**src/rtl/fifo_wr_arbiter_if.sv**
```systemverilog
// Requester/FIFO-side bus of the FIFO write-port arbiter.
// The slave modport is the arbiter's view; master is the requesters + FIFO view.
interface fifo_wr_arbiter_if #(
    parameter int unsigned NumReq    = 4,
    parameter int unsigned DataWidth = 8
);
    localparam int unsigned GrantW = $clog2(NumReq);

    logic [NumReq-1:0]           i_req_valid;
    logic [NumReq*DataWidth-1:0] i_req_data;
    logic [NumReq-1:0]           i_req_last;
    logic [NumReq-1:0]           o_req_ready;
    logic [DataWidth-1:0]        o_fifo_wr_data;
    logic                        o_fifo_wr_en;
    logic                        i_fifo_full;
    logic [GrantW-1:0]           o_grant_id;
    logic                        o_busy;
    logic [15:0]                 o_stall_cnt;

    modport slave (
        input  i_req_valid, i_req_data, i_req_last, i_fifo_full,
        output o_req_ready, o_fifo_wr_data, o_fifo_wr_en, o_grant_id, o_busy, o_stall_cnt
    );

    modport master (
        output i_req_valid, i_req_data, i_req_last, i_fifo_full,
        input  o_req_ready, o_fifo_wr_data, o_fifo_wr_en, o_grant_id, o_busy, o_stall_cnt
    );
endinterface

```
**src/rtl/fifo_wr_arbiter.sv**
```systemverilog
// Round-robin arbiter sharing one FIFO write port between NumReq burst requesters.
// Optional stall statistic enabled by defining FIFO_WR_ARB_STALL_CNT_EN.
module fifo_wr_arbiter #(
    parameter int unsigned NumReq    = 4,
    parameter int unsigned DataWidth = 8,
    parameter int unsigned MaxBurst  = 4
) (
    input  logic              i_clk,
    input  logic              i_rst,
    fifo_wr_arbiter_if.slave  bus
);
    localparam int unsigned GrantW = $clog2(NumReq);
    localparam int unsigned CntW   = $clog2(MaxBurst + 1);

    typedef enum logic {
        IDLE,
        GRANT
    } state_t;

    state_t            r_state;
    logic [GrantW-1:0] r_rr_ptr;
    logic [GrantW-1:0] r_grant_id;
    logic [CntW-1:0]   r_beat_cnt;
    logic              r_busy;

    logic [GrantW-1:0] w_sel;
    logic              w_any;
    logic [GrantW-1:0] w_next_ptr;
    logic              w_in_grant;
    logic              w_gvalid;
    logic              w_glast;
    logic              w_acc;
    logic              w_release;

    // First valid requester at or above rr_ptr, wrapping modulo NumReq.
    always_comb begin : sel_search
        logic [GrantW-1:0] idx;
        w_any = 1'b0;
        w_sel = '0;
        idx   = '0;
        for (int unsigned i = 0; i < NumReq; i++) begin
            idx = GrantW'((32'(r_rr_ptr) + i) % NumReq);
            if (!w_any && bus.i_req_valid[idx]) begin
                w_any = 1'b1;
                w_sel = idx;
            end
        end
    end

    assign w_in_grant = (r_state == GRANT);
    assign w_gvalid   = bus.i_req_valid[r_grant_id];
    assign w_glast    = bus.i_req_last[r_grant_id];
    assign w_acc      = w_in_grant & w_gvalid & ~bus.i_fifo_full;
    assign w_release  = w_acc & (w_glast | (r_beat_cnt == CntW'(MaxBurst - 1)));
    assign w_next_ptr = (r_grant_id == GrantW'(NumReq - 1)) ? '0 : r_grant_id + 1'b1;

    assign bus.o_req_ready    = (w_in_grant && !bus.i_fifo_full) ? (NumReq'(1) << r_grant_id) : '0;
    assign bus.o_fifo_wr_en   = w_acc;
    assign bus.o_fifo_wr_data = w_acc ? bus.i_req_data[r_grant_id*DataWidth +: DataWidth] : '0;
    assign bus.o_grant_id     = r_grant_id;
    assign bus.o_busy         = r_busy;

    always_ff @(posedge i_clk or posedge i_rst) begin
        if (i_rst) begin
            r_state    <= IDLE;
            r_rr_ptr   <= '0;
            r_grant_id <= '0;
            r_beat_cnt <= '0;
            r_busy     <= 1'b0;
        end else begin
            case (r_state)
                IDLE: begin
                    if (w_any) begin
                        r_grant_id <= w_sel;
                        r_busy     <= 1'b1;
                        r_state    <= GRANT;
                    end
                end
                GRANT: begin
                    if (w_release) begin
                        r_state    <= IDLE;
                        r_busy     <= 1'b0;
                        r_grant_id <= '0;
                        r_rr_ptr   <= w_next_ptr;
                        r_beat_cnt <= '0;
                    end else if (w_acc) begin
                        r_beat_cnt <= r_beat_cnt + 1'b1;
                    end
                end
                default: begin
                    r_state <= IDLE;
                    r_busy  <= 1'b0;
                end
            endcase
        end
    end

`ifdef FIFO_WR_ARB_STALL_CNT_EN
    logic [15:0] r_stall_cnt;

    // Counts granted cycles where the owner has a beat but the FIFO is full.
    always_ff @(posedge i_clk or posedge i_rst) begin
        if (i_rst) begin
            r_stall_cnt <= '0;
        end else if (w_in_grant && w_gvalid && bus.i_fifo_full && (r_stall_cnt != '1)) begin
            r_stall_cnt <= r_stall_cnt + 1'b1;
        end
    end

    assign bus.o_stall_cnt = r_stall_cnt;
`else
    assign bus.o_stall_cnt = '0;
`endif

endmodule
```
**src/flat_wrapper.sv**
```systemverilog
// flat-port wrapper written by rule: the top's interface ports become plain ports
module fifo_wr_arbiter_flat 
#(
    parameter int unsigned NumReq    = 4,
    parameter int unsigned DataWidth = 8,
    parameter int unsigned MaxBurst  = 4
)
  (i_clk, i_rst, bus_i_req_valid, bus_i_req_data, bus_i_req_last, bus_i_fifo_full, bus_o_req_ready, bus_o_fifo_wr_data, bus_o_fifo_wr_en, bus_o_grant_id, bus_o_busy, bus_o_stall_cnt);
  fifo_wr_arbiter_if #(.NumReq(NumReq), .DataWidth(DataWidth)) bus_i ();
  input  logic i_clk;
  input  logic i_rst;
  input wire logic [$bits(bus_i.i_req_valid)-1:0] bus_i_req_valid;
  input wire logic [$bits(bus_i.i_req_data)-1:0] bus_i_req_data;
  input wire logic [$bits(bus_i.i_req_last)-1:0] bus_i_req_last;
  input wire logic [$bits(bus_i.i_fifo_full)-1:0] bus_i_fifo_full;
  output wire logic [$bits(bus_i.o_req_ready)-1:0] bus_o_req_ready;
  output wire logic [$bits(bus_i.o_fifo_wr_data)-1:0] bus_o_fifo_wr_data;
  output wire logic [$bits(bus_i.o_fifo_wr_en)-1:0] bus_o_fifo_wr_en;
  output wire logic [$bits(bus_i.o_grant_id)-1:0] bus_o_grant_id;
  output wire logic [$bits(bus_i.o_busy)-1:0] bus_o_busy;
  output wire logic [$bits(bus_i.o_stall_cnt)-1:0] bus_o_stall_cnt;
  assign bus_i.i_req_valid = bus_i_req_valid;
  assign bus_i.i_req_data = bus_i_req_data;
  assign bus_i.i_req_last = bus_i_req_last;
  assign bus_i.i_fifo_full = bus_i_fifo_full;
  assign bus_o_req_ready = bus_i.o_req_ready;
  assign bus_o_fifo_wr_data = bus_i.o_fifo_wr_data;
  assign bus_o_fifo_wr_en = bus_i.o_fifo_wr_en;
  assign bus_o_grant_id = bus_i.o_grant_id;
  assign bus_o_busy = bus_i.o_busy;
  assign bus_o_stall_cnt = bus_i.o_stall_cnt;
  fifo_wr_arbiter #(.NumReq(NumReq), .DataWidth(DataWidth), .MaxBurst(MaxBurst)) u_core (.i_clk(i_clk), .i_rst(i_rst), .bus(bus_i));
endmodule
```
**config.mk**
```make
export PLATFORM = asap7
export DESIGN_NAME = fifo_wr_arbiter_flat
export DESIGN_NICKNAME = d
export VERILOG_FILES = /design/src/rtl/fifo_wr_arbiter_if.sv /design/src/rtl/fifo_wr_arbiter.sv /design/src/flat_wrapper.sv
export SDC_FILE = /design/constraint.sdc
export NUM_CORES = 1
export LEC_CHECK = 0
export BUFFER_PORTS_ARGS = -buffer_cell BUFx4_ASAP7_75t_R
export CAP_MARGIN = 20
export CELL_PAD_IN_SITES_DETAIL_PLACEMENT = 1
export CELL_PAD_IN_SITES_GLOBAL_PLACEMENT = 1
export CORE_ASPECT_RATIO = 1.4
export CORE_MARGIN = 2
export CORE_UTILIZATION = 35
export CORNER = WC
export CTS_CLUSTER_DIAMETER = 25
export DETAILED_ROUTE_END_ITERATION = 6
export PLACE_DENSITY_LB_ADDON = 0.1
export SYNTH_ARGS = -nofsm -noshare
export SYNTH_HDL_FRONTEND = slang
export SYNTH_SLANG_ARGS = --single-unit
```
**constraint.sdc**
```tcl
# times in ps, capacitances in fF
create_clock -name i_clk -period 640 [get_ports i_clk]
set_clock_uncertainty 15 [all_clocks]
set_input_delay 128 -clock i_clk [delete_from_list [all_inputs] [get_ports i_clk]]
set_output_delay 128 -clock i_clk [all_outputs]
set_load 10 [all_outputs]
```
**Word-level counts from Yosys, hierarchy flattened**

Index checks and enable logic that the tools add are counted.

- Bits in registers: 9
- Bits in latches: 0
- Memory bits (writable): 0
- Bits in read-only memories: 0
- Input port bits: 43
- Word-level logic and storage cells: 73
- Memories: 0

- Add/sub/neg operators: 5
- Multiply operators: 0
- Div/mod/pow operators: 0
- Magnitude comparators: 5
- Equal/unequal tests: 4
- Shift-type cells: 2
- Multiplexer cells: 34
- Bitwise gates (word level): 6
- Reduce and logical (&&, ||, !) cells: 12

Operators with widths:

| operator | number |
|---|---|
| 32-bit by 6-bit indexed part select with 8-bit output | 1 |
| 2-bit by 3-bit < comparator with 1-bit output (second input constant) | 5 |
| 1-bit 2-to-1 mux | 14 |
| 2-bit 2-to-1 mux | 7 |
| 1-bit binary-select mux with 2-bit select | 6 |
| 8-bit 2-to-1 mux | 1 |
| 3-bit 2-to-1 mux | 2 |
| 2-bit AND reduction | 3 |
| 2-bit by 1-bit adder with 2-bit output (second input constant) | 2 |
| 2-bit adder (second input constant) | 2 |
| 1-bit logical AND | 4 |
| 1-bit logical NOT | 4 |
| 4-bit 2-to-1 mux | 1 |
| 1-bit one-hot mux with 2 select lines | 2 |
| 2-bit one-hot mux with 2 select lines | 1 |
| 1-bit by 2-bit left shift with 4-bit output (first input constant) | 1 |
| 3-bit by 1-bit adder with 3-bit output (second input constant) | 1 |
| 1-bit AND | 3 |
| 3-bit by 2-bit equality test with 1-bit output (second input constant) | 1 |
| 2-bit equality test (second input constant) | 1 |
| 2-bit by 1-bit inequality test with 1-bit output (second input constant) | 1 |
| 2-bit inequality test (second input constant) | 1 |
| 1-bit inverter | 2 |
| 2-bit nonzero test | 1 |
| 1-bit OR | 1 |

**Logic depth before layout (Yosys ltp)**

Gate-level depths: netlist of the first run.

- Depth after elaboration: 14
- Gate-level depth with buffers: 7
- Depth with buffers taken out: 5

**Least setup slack after synthesis of the first run**

OpenSTA, ideal clock, no wires.

- Path type: input-to-output
- Start: input port bus_i_fifo_full
- End: output port bus_o_fifo_wr_data[0]
- Arrival time: 372.3 ps
- Slack: 124.7 ps
- Stages on the path: 5
- Path through: OR3x1 OAI22x1 BUFx6f OA211x2 BUFx6f

- Word-level cells in the longest chain between the ends: 3

Ends and longest elaborated chain:

| item | RTL line | text |
|---|---|---|
| from (decl) | flat_wrapper.sv:15 | `input wire logic [$bits(bus_i.i_fifo_full)-1:0] bus_i_fifo_full;` |
| 1-bit inverter | fifo_wr_arbiter.sv:53 | `assign w_acc = w_in_grant & w_gvalid & ~bus.i_fifo_full;` |
| 1-bit AND | fifo_wr_arbiter.sv:53 |  |
| net bus_o_fifo_wr_en | flat_wrapper.sv:18 | `output wire logic [$bits(bus_i.o_fifo_wr_en)-1:0] bus_o_fifo_wr_en;` |
| 8-bit 2-to-1 mux | fifo_wr_arbiter.sv:59 | `assign bus.o_fifo_wr_data = w_acc ? bus.i_req_data[r_grant_id*DataWidth +: DataWidth] : '0;` |
| to (decl) | flat_wrapper.sv:17 | `output wire logic [$bits(bus_i.o_fifo_wr_data)-1:0] bus_o_fifo_wr_data;` |

The timed path passes the listed nets, and every way through them passes these cells.

**Worst setup path in the final report of the first run**

- Start: register u_core.r_state
- End: output port bus_o_fifo_wr_en

- Word-level cells in the longest chain between the ends: 2

Ends and longest elaborated chain:

| item | RTL line | text |
|---|---|---|
| from (decl) | fifo_wr_arbiter.sv:20 | `state_t r_state;` |
| from (signal assigned) | fifo_wr_arbiter.sv:65 | `r_state <= IDLE;` |
| from (signal assigned) | fifo_wr_arbiter.sv:76 | `r_state <= GRANT;` |
| from (signal assigned) | fifo_wr_arbiter.sv:81 | `r_state <= IDLE;` |
| 1-bit AND (2 in a row) | fifo_wr_arbiter.sv:53 |  |
| to (decl) | flat_wrapper.sv:18 |  |

Every way passes these cells.

==> impl_metrics.csv, run 1 <==
group,metric,value,unit
cells_and_area,final_common_cell,"BUFx4",
floorplanning,io_pins,75,
min_path,min_from,"u_core.r_beat_cnt[2]$_DFFE_PP0P_",
floorplanning,dieArea,119.4,um^2
setup_path,slowest_stage,"DFFASRHQNx1",
place,io_buffers,58,
setup_path,critPathKind,"reg2out",
grt,grt_max_degree,17,
clocking,root_buffer,"BUFx2",
route,first_pass_iters,3,
min_path,hp-class,"reg2reg",
clocking,cts_hold_buf,0,
setup_path,r2r_end,"u_core.r_rr_ptr[0]$_DFFE_PP0P_",
sta,finalCritPeriodShare,0.9438,
setup_path,endpoint_kind,"output port",
clocking,insertion_delay,57,ps
cells_and_area,final_nets,261,
cells_and_area,final_cell_mix,"58 x BUFx4, 23 x AO21x1, 19 x AND2x2, 16 x TIELOx1, 14 x INVx1",
grt,grt_usage,0.05143,
power,ir_worst_vdd,3.691,mV
setup_path,r2r-start,"u_core.bus.o_grant_id[0]$_DFFE_PP0P_",
setup_path,cp.required,497,ps
place,place_inst,270,
yosys,synth-seq-cells,9,
cells_and_area,final_util,0.5205,
min_path,min_to,"u_core.r_beat_cnt[2]$_DFFE_PP0P_",
sta,hold_viol,0,
clocking,numCtsBuffers,3,
job,cap_violations,0,
yosys,syn_avg_cell_area,0.1053,um^2
power,p_leak,280.0,nW
cells_and_area,stdcell_count,275,
setup_path,path_cells,"OR3x1 -> OAI22x1 -> BUFx2 -> BUFx4",
status,status,"finished, final reports clean",
power,pwr_density_cell,7251,nW/um^2
power,power,0.0001692,W
clocking,cts-resized-gates,0,
clocking,clk_pin_slew,29,ps
yosys,synth_cells,158,
sta,finalCriticalPeriod,604.0,ps
place,gp_congestion,0.5113,
route,finalWirelength,503,um
sta,setup_viol,0,
setup_path,crit_fanout,12,
place,hpwl,460.9,um
sta,grt_setup_unrepaired,"false",
floorplanning,die_w,9.826,um
floorplanning,coreArea,44.82,um^2
floorplanning,fp.dieH,12.16,um
floorplanning,rows,29,
setup_path,cp.arrival,461,ps
clocking,cts-htree-levels,1,
sta,drv_slew,0,
yosys,synth_area,16.64,um^2
cells_and_area,antenna_cells,0,
grt,grt_pass1_vias,1600,
route,ant_nets,0,
setup_path,r2r_slack,178,ps
cells_and_area,layout-drive-gt1-share,0.5530,
route,drcViolationCount,0,
cells_and_area,n_fill_cell,392,
setup_path,critPathMaxStageDelay,122,ps
clocking,post-cts-setup-buffers,1,
yosys,yosysUniqueCellTypes,25,
floorplanning,start_util,0.3712,
cells_and_area,syn2layout_area_growth,40.23,%
route,vias,1439,
setup_path,rr_worst_depth,6,
min_path,hold_path_depth,1,
grt,grt_pass1_wl,794,um
sta,max_slew_margin,0.5875,
grt,grt-ovfl-total,0,
clocking,tritoncts,"done",
route,wl_per_cell,1.829,um
yosys,seq_area_frac_synth,0.2051,
yosys,ys.warnings.count,1,
sta,fmax,1656,MHz
clocking,clockBufferDepth,2,
setup_path,start_kind,"register",
route,first_iter_violations,29,
clocking,cts_sinks,9,
sta,max_slew.worst_pin.slew,132.0,ps
route,vias_per_cell,5.233,
sta,finalSetupTns,0,ps
critical path, delay by kind of cell, from the launching register on:
family	cells	cell delay, ps
simple gates	1	74
flops	1	122
buf+inv	2	130
compound gates	1	74
cell usage after synthesis:
master | n | area (um^2)
BUFx6f | 4 | 0.5832
OA222x2 | 1 | 0.1750
AO21x1 | 23 | 2.012
BUFx3 | 6 | 0.5249
BUFx4f | 2 | 0.2333
TIEHIx1 | 1 | 0.04374
OR3x1 | 2 | 0.1750
BUFx2 | 20 | 1.458
AND3x1 | 4 | 0.3499
OA21x2 | 8 | 0.8165
TIELOx1 | 1 | 0.04374
OA211x2 | 10 | 1.166
AND2x2 | 19 | 1.662
AOI21x1 | 2 | 0.2333
AND4x1 | 1 | 0.1021
AO22x2 | 1 | 0.1458
INVx1 | 14 | 0.6124
XOR2x2 | 1 | 0.1604
NOR2x1 | 5 | 0.4374
OAI22x1 | 2 | 0.2916
OR2x2 | 11 | 0.9623
NAND2x1 | 9 | 0.7873
DFFASRHQNx1 | 9 | 3.412
OR4x1 | 1 | 0.1021
NAND2x2 | 1 | 0.1458
registers in the layout, indices dropped and copies added, names as in the netlist:
name / cells
u_core.bus.o_grant_id: 2
u_core.r_rr_ptr: 2
u_core.bus.o_busy: 1
u_core.r_state: 1
u_core.r_beat_cnt: 3
cell type report:
type / instances / area (um^2) / share of cell area
clock buffers: 4 / 0.4228 / 0.01813
inverters: 14 / 0.6124 / 0.02625
multi-input cells: 101 / 9.725 / 0.4169
flip-flops and latches: 9 / 3.412 / 0.1463
well taps: 58 / 1.691 / 0.07250
tie cells: 25 / 1.094 / 0.04688
repair buffers: 64 / 6.371 / 0.2731
cells by family (layout without fill, tap and decap cells):
family | count (synthesis) | count (layout) | synth area share
DFF | 9 | 9 | 0.2051
and+or+nand+nor | 53 | 53 | 0.2840
buffers and inverters | 46 | 82 | 0.2051
xor gates and xnor gates | 1 | 1 | 0.009641
other | 2 | 25 | 0.005259
AOI/OAI and AO/OA | 47 | 47 | 0.2910
where the power goes:
group	leakage (nW)	internal, W	total, W	switching, W
clock	7.07	0.00000882	0.0000135	0.00000463
sequential	22.0	0.0000206	0.0000262	0.00000549
combinational	251	0.0000574	0.000130	0.0000719
worst max path at each step:
stage | startpoint | to | slack (ps) | cells after the start
2_1_floorplan | bus_i_fifo_full | bus_o_fifo_wr_data[0] | 125 | 5
3_3_place_gp | bus_i_fifo_full | bus_o_fifo_wr_en | 65 | 5
3_5_place_dp | bus_i_fifo_full | bus_o_fifo_wr_en | 63 | 5
4_1_cts | u_core.r_state$_DFF_PP0_ | bus_o_fifo_wr_en | 34 | 4
5_1_grt | u_core.r_state$_DFF_PP0_ | bus_o_fifo_wr_en | 19 | 4
6_report | u_core.r_state$_DFF_PP0_ | bus_o_fifo_wr_en | 36 | 4
stage by stage:
step | setup slack [ps] | hold slack [ps] | cell area, um^2
finish | 35.97 | 68.56 | 23.33
global route | 19.49 | 74.80 | 23.33
CTS | 34.31 | 70.18 | 23.33
detailed placement | 62.51 | 68.99 | 22.82
global placement | 65.48 | 68.88 | 22.82
floorplan | 124.7 | 62.94 | 17.64
metal layers:
layer	up-vias	GRT usage	routed length (um)	share of wire
M1	591	-	-	-
M3	94	0.1139	254	0.50
M4	48	0.03810	66	0.13
M7	-	0	0	0
M6	0	0	0	0
M2	706	0.07174	132	0.26
M5	0	0.02760	49	0.097
Note: power is estimated with default switching activity, not from simulation.
==> inputs of run 2 (changes only) <==
--- a/config.mk
+++ b/config.mk
@@ -10,7 +10,7 @@
 export CELL_PAD_IN_SITES_DETAIL_PLACEMENT = 1
 export CELL_PAD_IN_SITES_GLOBAL_PLACEMENT = 1
 export CORE_ASPECT_RATIO = 1.4
-export CORE_MARGIN = 2
+export CORE_MARGIN = 3
 export CORE_UTILIZATION = 35
 export CORNER = WC
 export CTS_CLUSTER_DIAMETER = 25
==> impl_metrics.csv, run 2 (same netlist as run 1, synthesis figures left out) <==
group,metric,value,unit
grt,grt_usage,0.04027,
power,pwr_density_cell,7116,nW/um^2
route,drcViolationCount,0,
route,vias_per_cell,5.370,
grt,grt_pass1_vias,1557,
sta,drv_slew,0,
route,wl_per_cell,2.062,um
sta,finalCritPeriodShare,0.9600,
setup_path,crit_fanout,15,
setup_path,endpoint_kind,"output port",
clocking,numCtsBuffers,3,
route,vias,1466,
cells_and_area,syn2layout_area_growth,38.47,%
grt,grt-ovfl-total,0,
floorplanning,fp.dieH,14.16,um
route,wl_m4,111,um
setup_path,start_kind,"register",
sta,finalCriticalPeriod,614.4,ps
route,finalWirelength,563,um
sta,grt_setup_unrepaired,"false",
setup_path,cp.arrival,471,ps
place,hpwl,524.3,um
route,first_iter_violations,18,
sta,fmax,1628,MHz
power,p_leak,274.0,nW
status,status,"finished, final reports clean",
cells_and_area,final_cell_mix,"58 x BUFx4, 23 x AO21x1, 19 x AND2x2, 16 x TIELOx1, 14 x INVx1",
route,wl_m3,258,um
sta,hold_viol,0,
setup_path,slowest_stage,"DFFASRHQNx1",
cells_and_area,final_common_cell,"BUFx4",
min_path,hp-class,"reg2reg",
setup_path,crit_family,"compound AO/OA/AOI/OAI gates",
clocking,insertion_delay,58,ps
setup_path,critPathKind,"reg2out",
power,power,0.0001639,W
cells_and_area,antenna_cells,0,
grt,grt_pass1_wl,813,um
clocking,clk_pin_slew,28,ps
setup_path,path_buf_inv,2,
floorplanning,start_util,0.3677,
sta,max_slew_margin,0.3771,
clocking,root_buffer,"BUFx2",
sta,finalSetupTns,0,ps
clocking,post-cts-setup-buffers,0,
power,ir_worst_vdd,3.493,mV
floorplanning,io_pins,75,
cells_and_area,final_nets,259,
job,cap_violations,0,
clocking,cts-htree-levels,1,
floorplanning,die_w,11.83,um
cells_and_area,n_fill_cell,382,
place,gp_congestion,0.4847,
route,first_pass_iters,4,
cells_and_area,layout-drive-gt1-share,0.5488,
floorplanning,coreArea,45.24,um^2
clocking,clockBufferDepth,2,
grt,grt_max_degree,21,
setup_path,path_cells,"BUFx2 -> NAND2x1 -> OA21x2 -> OAI22x1 -> OA211x2 -> BUFx4",
cells_and_area,largest_register,"u_core.r_beat_cnt",
route,ant_nets,0,
sta,max_slew.worst_pin.slew,199.3,ps
clocking,cts_hold_buf,0,
sta,setup_viol,0,
place,io_buffers,58,
clocking,cts_sinks,9,
clocking,cts-resized-gates,0,
floorplanning,rows,29,
route,wl_m2,108,um
setup_path,critPathMaxStageDelay,104,ps
setup_path,cp.required,497,ps
floorplanning,dieArea,167.4,um^2
cells_and_area,largest_register_ffs,3,
clocking,tritoncts,"done",
-- run 2: per-layer routing --
layer | global-route usage | up-vias | share of wire
M7 | 0 | - | 0
M6 | 0 | 0 | 0
M5 | 0.03228 | 0 | 0.15
M4 | 0.04785 | 60 | 0.20
M3 | 0.08116 | 95 | 0.46
M2 | 0.04053 | 724 | 0.19
M1 | - | 587 | -
-- run 2: final timing paths --
kind | startpoint | endpoint | slack (ps) | cells past startpoint
worst max-delay path | u_core.bus.o_grant_id[1]$_DFFE_PP0P_ | bus_o_fifo_wr_data[0] | 26 | 6
min in group asynchronous | i_rst | u_core.r_beat_cnt[2]$_DFFE_PP0P_ | 92 | 2
worst max register to register | u_core.bus.o_grant_id[0]$_DFFE_PP0P_ | u_core.r_rr_ptr[1]$_DFFE_PP0P_ | 164 | 6
max in group asynchronous | i_rst | u_core.bus.o_grant_id[1]$_DFFE_PP0P_ | 488 | 2
worst min-delay path | u_core.r_beat_cnt[2]$_DFFE_PP0P_ | u_core.r_beat_cnt[2]$_DFFE_PP0P_ | 66 | 1
worst min register to register | u_core.r_beat_cnt[2]$_DFFE_PP0P_ | u_core.r_beat_cnt[2]$_DFFE_PP0P_ | 66 | 1
-- run 2: per-stage QoR --
stage / cells / hold slack, ps / instance area, um^2 / setup WS [ps] / util
after floorplan: 181 / 62.94 / 17.64 / 124.7 / -
after global placement: 269 / 65.67 / 22.74 / 97.95 / 0.5027
after detailed placement: 269 / 67.91 / 22.74 / 91.63 / 0.5027
after CTS: 273 / 67.48 / 23.04 / 20.35 / 0.5092
after global routing: 273 / 69.58 / 23.04 / 0.2994 / 0.5092
final: 273 / 65.90 / 23.04 / 25.59 / 0.5092
-- run 2: power by group --
part / switching, W / internal (W)
Sequential: 0.00000599 / 0.0000207
Combinational: 0.0000712 / 0.0000562
Clock: 0.00000468 / 0.00000491
Total: 0.0000819 / 0.0000817
-- run 2: layout make-up --
type	instances	area, um^2	area share
Sequential cell	9	3.412	0.1481
Tap cell	58	1.691	0.07342
Tie cell	25	1.094	0.04747
Clock buffer	4	0.2916	0.01266
Timing Repair Buffer	62	6.211	0.2696
Inverter	14	0.6124	0.02658
Multi-Input combinational cell	101	9.725	0.4222
